File: config.mk
export PLATFORM = asap7
export DESIGN_NAME = mstr0_burst_framer
export DESIGN_NICKNAME = d
export VERILOG_FILES = /design/src/rtl/mstr0_frame_pkg.sv /design/src/rtl/mstr0_out_reg.sv /design/src/rtl/mstr0_burst_framer.sv
export SDC_FILE = /design/constraint.sdc
export NUM_CORES = 1
export LEC_CHECK = 0
export BUFFER_PORTS_ARGS = -buffer_cell BUFx3_ASAP7_75t_R
export CAP_MARGIN = 20
export CORE_ASPECT_RATIO = 0.9
export CORE_MARGIN = 1.5
export CORE_UTILIZATION = 50
export CORNER = TC
export CTS_BUF_LIST = BUFx4_ASAP7_75t_R
export CTS_CLUSTER_DIAMETER = 10
export DETAILED_ROUTE_END_ITERATION = 6
export PLACE_DENSITY_LB_ADDON = 0.05
export SLEW_MARGIN = 20
export SYNTH_ARGS = -nofsm -noshare
export SYNTH_HDL_FRONTEND = slang
export SYNTH_SLANG_ARGS = --single-unit
File: constraint.sdc
# times in ps, capacitances in fF
create_clock -name clk -period 420 [get_ports clk]
set_input_delay 84 -clock clk [delete_from_list [all_inputs] [get_ports clk]]
set_output_delay 84 -clock clk [all_outputs]
set_load 10 [all_outputs]
File: src/rtl/mstr0_frame_pkg.sv
// Shared types, constants and word builders for the master-0 burst framer.
// No timing of its own; used by the framer FSM and its output register.
// Holds the header/trailer layout in one place so both stay in sync.
package mstr0_frame_pkg;

    typedef enum logic [1:0] {
        IDLE  = 2'd0,
        DATA  = 2'd1,
        TRAIL = 2'd2,
        WAIT  = 2'd3
    } state_t;

    localparam logic [1:0] KIND_HDR  = 2'b00;
    localparam logic [1:0] KIND_DATA = 2'b01;
    localparam logic [1:0] KIND_TRL  = 2'b10;

    localparam logic [7:0] HDR_MAGIC = 8'hA5;
    localparam logic [7:0] TRL_MAGIC = 8'h5A;

    localparam int HDR_MAGIC_LSB = 24;
    localparam int HDR_SEQ_LSB   = 16;
    localparam int HDR_MODE_LSB  = 14;
    localparam int HDR_SRC_BIT   = 13;
    localparam int TRL_MAGIC_LSB = 24;
    localparam int TRL_CNT_LSB   = 16;
    localparam int TRL_CHK_LSB   = 0;

    function automatic logic [31:0] hdr_word(input logic [7:0] seq,
                                             input logic [1:0] mode,
                                             input logic       src);
        logic [31:0] w;
        w = '0;
        w[HDR_MAGIC_LSB +: 8] = HDR_MAGIC;
        w[HDR_SEQ_LSB   +: 8] = seq;
        w[HDR_MODE_LSB  +: 2] = mode;
        w[HDR_SRC_BIT]        = src;
        return w;
    endfunction

    // Checksum is a running XOR folded to 16 bits at trailer time.
    function automatic logic [31:0] trl_word(input logic [7:0]  cnt,
                                             input logic [31:0] chk);
        logic [31:0] w;
        w = '0;
        w[TRL_MAGIC_LSB +: 8]  = TRL_MAGIC;
        w[TRL_CNT_LSB   +: 8]  = cnt;
        w[TRL_CHK_LSB   +: 16] = chk[31:16] ^ chk[15:0];
        return w;
    endfunction

endpackage

File: src/rtl/mstr0_out_reg.sv
// Single-stage output holding register for the master-0 stream.
// Latency: a load appears on out_valid the next cycle.
// Backpressure: accepts a load only when empty or draining; holds contents while stalled.
module mstr0_out_reg #(
    parameter int DW = 32
) (
    input  logic          clk,
    input  logic          rst,
    input  logic          ld,
    input  logic [DW-1:0] ld_data,
    input  logic [1:0]    ld_kind,
    input  logic          ld_last,
    input  logic          out_ready,
    output logic          free,
    output logic [DW-1:0] out_data,
    output logic          out_valid,
    output logic [1:0]    out_kind,
    output logic          out_last
);

    assign free = !out_valid || out_ready;

    always_ff @(posedge clk or posedge rst) begin
        if (rst) begin
            out_valid <= 1'b0;
            out_data  <= '0;
            out_kind  <= 2'b00;
            out_last  <= 1'b0;
        end else if (free) begin
            out_valid <= ld;
            if (ld) begin
                out_data <= ld_data;
                out_kind <= ld_kind;
                out_last <= ld_last;
            end
        end
    end

endmodule

File: src/rtl/mstr0_burst_framer.sv
// Frames master-0 FIFO words into header / data / trailer bursts with checksum.
// Latency: one cycle from FIFO pop (or header/trailer decision) to out_valid.
// Backpressure: pops only while the output register is free; stalls hold the register.
module mstr0_burst_framer
    import mstr0_frame_pkg::*;
#(
    parameter int DW        = 32,
    parameter int BURST_LEN = 16,
    parameter int TIMEOUT   = 64
) (
    input  logic          clk,
    input  logic          rst,
    input  logic [DW-1:0] in_data,
    input  logic          in_valid,
    output logic          in_ready,
    input  logic          in_source,
    input  logic [1:0]    in_mode,
    output logic [DW-1:0] out_data,
    output logic          out_valid,
    input  logic          out_ready,
    output logic          out_last,
    output logic [1:0]    out_kind,
    output logic          frame_done,
    output logic [15:0]   frame_cnt
);

    localparam int TW = $clog2(TIMEOUT + 1);

    state_t        state;
    logic          src;
    logic [1:0]    mode;
    logic [7:0]    seq;
    logic [7:0]    count;
    logic [31:0]   chk;
    logic [TW-1:0] tmo;

    logic          free;
    logic          tag_ok;
    logic          xfer;
    logic          trl_acc;
    logic [7:0]    count_inc;
    logic [TW-1:0] tmo_inc;

    logic          ld;
    logic [DW-1:0] ld_data;
    logic [1:0]    ld_kind;
    logic          ld_last;

    assign tag_ok    = (in_source == src) && (in_mode == mode);
    assign in_ready  = (state == DATA) && free && tag_ok && (count < 8'(BURST_LEN));
    assign xfer      = in_valid && in_ready;
    assign trl_acc   = (state == WAIT) && out_valid && out_ready;
    assign count_inc = count + 8'd1;
    assign tmo_inc   = tmo + TW'(1);

    always_comb begin
        ld      = 1'b0;
        ld_data = '0;
        ld_kind = KIND_HDR;
        ld_last = 1'b0;
        case (state)
            IDLE: begin
                if (in_valid && free) begin
                    ld            = 1'b1;
                    ld_data[31:0] = hdr_word(seq, in_mode, in_source);
                end
            end
            DATA: begin
                if (xfer) begin
                    ld      = 1'b1;
                    ld_data = in_data;
                    ld_kind = KIND_DATA;
                end
            end
            TRAIL: begin
                if (free) begin
                    ld            = 1'b1;
                    ld_data[31:0] = trl_word(count, chk);
                    ld_kind       = KIND_TRL;
                    ld_last       = 1'b1;
                end
            end
            default: ;
        endcase
    end

    always_ff @(posedge clk or posedge rst) begin
        if (rst) begin
            state      <= IDLE;
            src        <= 1'b0;
            mode       <= 2'b00;
            seq        <= 8'd0;
            count      <= 8'd0;
            chk        <= 32'd0;
            tmo        <= '0;
            frame_done <= 1'b0;
            frame_cnt  <= 16'd0;
        end else begin
            frame_done <= 1'b0;
            case (state)
                IDLE: begin
                    if (in_valid && free) begin
                        src   <= in_source;
                        mode  <= in_mode;
                        state <= DATA;
                    end
                end
                DATA: begin
                    if (xfer) begin
                        count <= count_inc;
                        chk   <= chk ^ in_data[31:0];
                        tmo   <= '0;
                        if (count_inc == 8'(BURST_LEN))
                            state <= TRAIL;
                    end else if (in_valid && !tag_ok) begin
                        // Head word belongs to the next burst; leave it in the FIFO.
                        state <= TRAIL;
                    end else begin
                        tmo <= tmo_inc;
                        if (tmo_inc == TW'(TIMEOUT))
                            state <= TRAIL;
                    end
                end
                TRAIL: begin
                    if (free)
                        state <= WAIT;
                end
                WAIT: begin
                    if (trl_acc) begin
                        frame_done <= 1'b1;
                        frame_cnt  <= frame_cnt + 16'd1;
                        seq        <= seq + 8'd1;
                        count      <= 8'd0;
                        chk        <= 32'd0;
                        tmo        <= '0;
                        state      <= IDLE;
                    end
                end
                default: state <= IDLE;
            endcase
        end
    end

    mstr0_out_reg #(.DW(DW)) u_out_reg (
        .clk       (clk),
        .rst       (rst),
        .ld        (ld),
        .ld_data   (ld_data),
        .ld_kind   (ld_kind),
        .ld_last   (ld_last),
        .out_ready (out_ready),
        .free      (free),
        .out_data  (out_data),
        .out_valid (out_valid),
        .out_kind  (out_kind),
        .out_last  (out_last)
    );

endmodule

==> summary.txt, run 1 <==
Timing
  • Clk_skew: 5.69 ps
  • Worst slew margin: 0.549
  • Peak Freq: 2.59 GHz
  • Final setup fails: 0
  • Worst slew pin tran: 144 ps
  • Final slew viol count: 0
  • Final Critical Period: 386 ps
  • Setup TNS: 0 ps
  • Hold slack: 33.5 ps
  • RSZ-0062 raised after global routing: no
  • Final worst-path cycle share: 0.919
  • Final hold vios: 0

Place
  • Count of input and output buffers: 92
  • DP HPWL: 1280 microns
  • Final Wtd Congestion: roughly 0.54

Yosys
  • Seq/Total Area, Yosys: 0.496
  • Top cells by area, synth: DFFASRHQNx1, XNOR2x2, INVx1
  • Ys Warns: 1
  • Post-Syn Area per Cell: 0.154 sq um
  • Post-synth top area cell: DFFASRHQNx1
  • Yosys cell types: 33
  • Top-area cell type share of the netlist area: 0.496
  • Flops & latches, synth: 112
  • Post-synth design cell area: roughly 86 sq um
  • Syn Inst Count: 555

Clocking
  • Max Buffers Root-to-Sink: 2
  • Post-CTS Resized: 0
  • CTS Buf Count: 9
  • Worst skew pair latency: 70 ps
  • H-tree Lvls: 3
  • Clock root buffer: BUFx4
  • CTS tree: built
  • Clock sink total: around 110
  • Clk pin slew, worst setup/hold paths: between 30 and 40 ps

Setup path
  • Crit path max fanout: 12
  • Reg2Reg Launch Point: state[1]
  • Worst path arrival time: 302 ps
  • Crit-path leading delay family: simple AND/OR/NAND/NOR gates
  • Critical Path Start Type: flip-flop
  • Crit end category: output pin
  • Crit-path slowest cell: DFFASRHQNx1
  • Critical Path RT: 336 ps
  • Reg2reg end: u_out_reg.out_data[22]
  • Worst setup path endpoint: in_ready
  • Crit path buf inv count: 1
  • Crit path depth: 4
  • Largest stage delay, worst path: 64 ps
  • Crit-path cells: OR2x2, AND4x1, AND2x2, BUFx3
  • R2R setup slack: 80 ps
  • Reg2reg path depth: 6
  • Setup crit start: u_out_reg.out_valid
  • Crit path kind: reg -> out

Route
  • Routed WL: 1800 microns
  • DRC viols: 0
  • Via Count: between 5,000 and 6,000
  • Number of vias per cell: 6.87
  • Drt first pass iters: 4
  • DRT M2 WL: 690 microns
  • M3 wire length: 856 microns
  • Routed wire length per instance: around 2.1 microns
  • Routed Antenna Nets: 0
  • DR WL M4: 195 microns
  • Iter 0 DRT Violations: about 200

Global route
  • Grt peak-use layer: M2
  • GR Util All Layers: 0.0838
  • Grt M4 use: 0.0259
  • Grt ovf: 0
  • Largest net degree at the start of global routing: between 40 and 50
  • Global-route wire length before repair: 2820 microns
  • M2 usage in global routing: 0.200
  • M3 Use GR: 0.162
  • Vias in the first global route: 5,407

Die
  • Die Y: 15.4 microns
  • Number of placement rows: 45
  • Die ar.: 259 sq um
  • Core Box Area: 167 sq um
  • Ports: 93
  • Initial Util: 0.512
  • Die width: 16.8 microns

Hold path
  • Min-Delay Path Class: in -> async

Final layout
  • Nets: just under 800
  • Antenna Cells: 0
  • Area Overhead vs Synth: 19.2%
  • Ratio of cells with drive above 1 in the final layout: 0.324

Job
  • Max-cap violations: 0

Pwr
  • Pwr dens: between 15,000 and 20,000 mW/mm^2
  • Lkg Pwr: between 60 and 70 nW
  • VDD IR max: 3.85 mV

Status
  • Outcome: completed
==> sequential cells by signal (all words and copies together) (netlist names) <==
signal,count
frame_cnt,16
frame_done,1
src,1
u_out_reg.out_valid,1
mode,2
state,2
chk,32
seq,8
count,8
u_out_reg.out_last,1
u_out_reg.out_data,32
u_out_reg.out_kind,1
tmo,7
==> what timing repair did <==
action                                  in CTS  in global routing
endpoints found under the setup margin       0                  1
hold buffers                                 0                  0
setup buffers                                0                  3
==> Yosys cell counts, drive strengths merged <==
cell type / count
XOR2: 19
AND4: 4
INV: 89
AO21: 36
OR4: 6
AO221: 25
OR2: 10
AND3: 43
OA21: 11
AND2: 38
AND5: 2
NAND2: 20
BUF: 25
AOI211: 2
OAI22: 4
OA211: 1
TIEHI: 1
NOR2: 11
XNOR2: 47
AOI221: 2
OR5: 6
OAI21: 14
AO32: 7
AO31: 1
DFFASRHQN: 112
AOI21: 4
AO22: 1
OR3: 14
==> worst register-to-register path: stages (launching register included) <==
cell and delay, ps:
DFFASRHQNx1 95, INVx1 33, OR5x1 52, OA21x2 61, BUFx3 49, NAND2x1 16, AO21x1 20
==> how the worst min path moves through the flow <==
stage           startpoint                      to  slack (ps)  cells past startpoint
6_report               rst   u_out_reg.out_data[2]          33                      2
3_5_place_dp        tmo[6]                  tmo[6]          58                      1
2_1_floorplan       tmo[6]                  tmo[6]          56                      1
5_1_grt        in_data[15]  u_out_reg.out_data[15]          29                      2
4_1_cts        in_data[15]  u_out_reg.out_data[15]          32                      2
3_3_place_gp        tmo[6]                  tmo[6]          58                      1
==> where the power goes <==
part	total [mW]	internal [mW]	leakage, nW	switching [mW]
combinational	0.882	0.379	49.3	0.503
clock	0.155	0.0465	1.71	0.108
sequential	0.541	0.445	18.2	0.0956
==> stage by stage <==
step / utilization / instance area (sq um) / cells / power, mW / setup WS, ps
floorplan: - / 90.4 / 666 / 1.27 / 36.7
global placement: 0.599 / 100 / 833 / 1.42 / 69.0
detailed placement: 0.599 / 100 / 833 / 1.42 / 63.4
CTS: 0.608 / 102 / 849 / 1.57 / 12.2
global route: 0.610 / 102 / 852 / 1.63 / 22.6
finish: 0.610 / 102 / 852 / 1.58 / 34.1
==> layer usage <==
metal / share of wire / up-vias
M1: - / 2127
M2: 0.38 / 3280
M3: 0.48 / 376
M4: 0.11 / 72
M5: 0.033 / 0
M6: 0 / 0
M7: 0 / -
==> cells in the final DEF, fill, tap and decap left out, types with 2 or more instances in the layout <==
master | netlist | final
AND2x2 | 38 | 38
AND3x1 | 43 | 43
AND4x1 | 4 | 4
AND5x1 | 2 | 2
AO21x1 | 36 | 36
AO221x1 | 25 | 25
AO32x1 | 7 | 7
AOI211x1 | 2 | 2
AOI21x1 | 4 | 4
AOI221x1 | 2 | 2
BUFx3 | 4 | 102
BUFx4 | 0 | 9
BUFx6f | 1 | 3
DFFASRHQNx1 | 112 | 112
INVx1 | 88 | 87
INVx2 | 1 | 4
INVx3 | 0 | 2
INVx6 | 0 | 2
NAND2x1 | 20 | 20
NOR2x1 | 11 | 11
OA21x2 | 11 | 11
OAI21x1 | 14 | 14
OAI22x1 | 4 | 4
OR2x2 | 9 | 9
OR3x1 | 14 | 14
OR4x1 | 6 | 6
OR5x1 | 6 | 6
TIEHIx1 | 1 | 112
XNOR2x1 | 3 | 3
XNOR2x2 | 44 | 44
XOR2x2 | 19 | 19
==> cell type report <==
class | instances | area (sq um)
clock buffer | 9 | 0.919
inverter | 89 | 3.94
sequential | 112 | 42.5
fill | 923 | 65.3
multi-input combinational | 328 | 37.2
tie | 112 | 4.90
tap | 90 | 2.62
timing repair buffer | 105 | 9.36
clock inverter | 7 | 0.569
==> cells by family (layout without fill, tap and decap cells) <==
family	after synthesis	after routing	share of synthesized area
AOI/OAI and AO/OA	108	108	0.148
xor gates and xnor gates	66	66	0.124
buffers and inverters	114	210	0.0685
DFF	112	112	0.496
other	1	112	0.000511
and+or+nand+nor	154	154	0.163
Note: power is estimated with default switching activity, not from simulation.
==> run 2: changes to the inputs <==
--- a/config.mk
+++ b/config.mk
@@ -15,7 +15,7 @@
 export CTS_CLUSTER_DIAMETER = 10
 export DETAILED_ROUTE_END_ITERATION = 6
 export PLACE_DENSITY_LB_ADDON = 0.05
-export SLEW_MARGIN = 20
 export SYNTH_ARGS = -nofsm -noshare
 export SYNTH_HDL_FRONTEND = slang
 export SYNTH_SLANG_ARGS = --single-unit
+export TNS_END_PERCENT = 100
==> constraint.sdc (replaced) <==
# times in ps, capacitances in fF
create_clock -name clk -period 420 [get_ports clk]
set_input_delay 21 -clock clk [delete_from_list [all_inputs] [get_ports clk]]
set_output_delay 21 -clock clk [all_outputs]
set_load 10 [all_outputs]
==> run 2 against run 1 <==
Net effect: register-to-register slack worse by 2 ps; routed wire length rose by 2.0%; fmax is 13% higher; sequential cell count is the same; clock skew rose by 0.33 ps; die area is the same; worst setup slack better by 44 ps; global-route usage is 0.33 points higher; clock power is 6% higher; count of clock-buffer cells in the layout rose by 1; power is 0.85% higher; first-iteration DRC count fell by 22%.
==> summary.txt, run 2 (synthesis results as in run 1) <==
Route
  • Routed WL: 1840 microns
  • Routed Antenna Nets: 0
  • DRC viols: 0
  • DR WL M4: 231 microns
  • Number of vias per cell: 6.72
  • Routed wire length per instance: around 2 microns
  • DRT M2 WL: 662 microns
  • Via Count: 6,196
  • Iter 0 DRT Violations: 158
  • M3 wire length: 886 microns
  • Drt first pass iters: 4

Global route
  • Vias in the first global route: 5,827
  • GR Util All Layers: 0.0871
  • Global-route wire length before repair: 2960 microns
  • Largest net degree at the start of global routing: 66
  • Grt ovf: 0

Die
  • Ports: 93
  • Die width: roughly 17 microns
  • Die Y: ~15 microns
  • Number of placement rows: 45
  • Initial Util: 0.512
  • Core Box Area: 167 sq um
  • Die ar.: 259 sq um

Timing
  • Worst slew margin: 0.548
  • Final hold vios: 0
  • Final Critical Period: approximately 340 ps
  • Final setup fails: 0
  • Final slew viol count: 0
  • Clk_skew: 6.02 ps
  • Final worst-path cycle share: 0.814
  • Peak Freq: 2.92 GHz
  • RSZ-0062 raised after global routing: no
  • Setup TNS: 0 ps
  • Worst slew pin tran: 145 ps

Pwr
  • Lkg Pwr: about 74 nW
  • VDD IR max: around 4.5 mV
  • Total Power: approximately 1.6 mW
  • Pwr dens: 14,800 mW/mm^2

Setup path
  • Critical Path Start Type: flip-flop
  • Reg2reg end: u_out_reg.out_data[5]
  • Largest stage delay, worst path: 99 ps
  • Crit path buf inv count: 1
  • Crit end category: flip-flop
  • Worst path arrival time: approximately 400 ps
  • Critical Path RT: 473 ps
  • Crit path max fanout: 15
  • Crit path kind: reg -> reg
  • Crit-path slowest cell: DFFASRHQNx1
  • R2R setup slack: roughly 78 ps
  • Reg2reg path depth: 5
  • Reg2Reg Launch Point: state[0]
  • Crit-path cells: INVx1, AND4x1, AND3x1, AO32x1, AO21x1
  • Crit-path leading delay family: simple AND/OR/NAND/NOR gates

Clocking
  • Post-CTS Resized: 0
  • # hold bufs at CTS: 72
  • Clock root buffer: BUFx4
  • Clk pin slew, worst setup/hold paths: approximately 35 ps
  • CTS Buf Count: 9
  • Clock sink total: about 110
  • Setup Buffers After CTS: 0
  • H-tree Lvls: 3
  • Max Buffers Root-to-Sink: 2
  • Worst skew pair latency: 71 ps
  • CTS tree: built

Place
  • Final Wtd Congestion: 0.543
  • Placed insts: 832
  • Count of input and output buffers: 92
  • DP HPWL: around 1300 microns

Final layout
  • Fillers: 913
  • Ratio of cells with drive above 1 in the final layout: 0.381
  • Nets: 866
  • Area Overhead vs Synth: 25.9%
  • Top Registers: chk: 32 flops, u_out_reg.out_data: 32 flops, frame_cnt: 16 flops
  • Finished Layout Cells: about 920
  • Antenna Cells: 0
  • Most frequent cells in the layout: DFFASRHQNx1, TIEHIx1, BUFx3
  • Fin util: 0.644

Hold path
  • Hold Crit Depth: 4
  • Hold worst-path end: chk[24]
  • Min-Delay Path Class: in -> reg
  • Hold Crit Start: in_data[24]

Status
  • Outcome: completed

Job
  • Max-cap violations: 0
==> run 2: cell types whose count changed in the layout (fill, tap and decap cells not counted) <==
| cell | delta |
|---|---|
| BUFx2 | +74 |
| BUFx3 | -3 |
| BUFx4 | +1 |
| BUFx6f | -1 |
| CKINVDCx5p33 | +3 |
| INVx2 | -3 |
| INVx5 | +1 |
| INVx6 | -2 |
==> run 2: stage by stage <==
| step | instance area, sq um | hold slack (ps) | setup WS (ps) |
|---|---|---|---|
| after floorplan | 90.4 | 28.9 | 94.9 |
| after global placement | 100 | 48.3 | 90.8 |
| after detailed placement | 100 | 49.1 | 84.6 |
| final | 108 | 1.61 | 77.9 |
| after CTS | 108 | 0.0397 | 80.7 |
| after global routing | 108 | 0.157 | 64.5 |
==> run 2: metal layers <==
metal / vias to the layer above / part of all wire / global-route usage
M3: 454 / 0.48 / 0.170
M6: 0 / 0 / 0
M1: 2267 / - / -
M2: 3408 / 0.36 / 0.206
M5: 0 / 0.031 / 0.0217
M4: 67 / 0.13 / 0.0286
M7: - / 0 / 0
==> run 2: worst max-delay path by stage <==
stage                     depth (start not counted)  slack (ps)                     end           startpoint
after global placement                            7          91                  chk[5]             state[0]
final                                             5          78   u_out_reg.out_data[5]             state[0]
after CTS                                         5          81   u_out_reg.out_data[8]             state[0]
after floorplan                                   6          95  u_out_reg.out_data[18]  u_out_reg.out_valid
after global routing                              5          64   u_out_reg.out_data[8]             state[0]
after detailed placement                          5          85   u_out_reg.out_data[6]             state[0]
==> run 2: layout make-up <==
cell class | instances | area, sq um | area share
Sequential cell | 112 | 42.5 | 0.394
Multi-Input combinational cell | 328 | 37.2 | 0.346
Inverter | 89 | 3.94 | 0.0365
Clock inverter | 6 | 1.22 | 0.0114
Clock buffer | 10 | 1.02 | 0.00947
Timing Repair Buffer | 175 | 14.3 | 0.133
Tie cell | 112 | 4.90 | 0.0455
Tap cell | 90 | 2.62 | 0.0244
==> run 2: worst min-delay path: stages <==
cell    delay, ps
BUFx2          15
BUFx3          17
AND3x1         17
OA21x2         24
==> run 2: power breakdown <==
group / leakage (nW) / total (mW) / switching [mW] / internal [mW]
clock network: 1.93 / 0.165 / 0.113 / 0.0524
registers: 18.2 / 0.545 / 0.100 / 0.445
logic: 53.9 / 0.880 / 0.498 / 0.382
total: 74.1 / 1.59 / 0.712 / 0.879
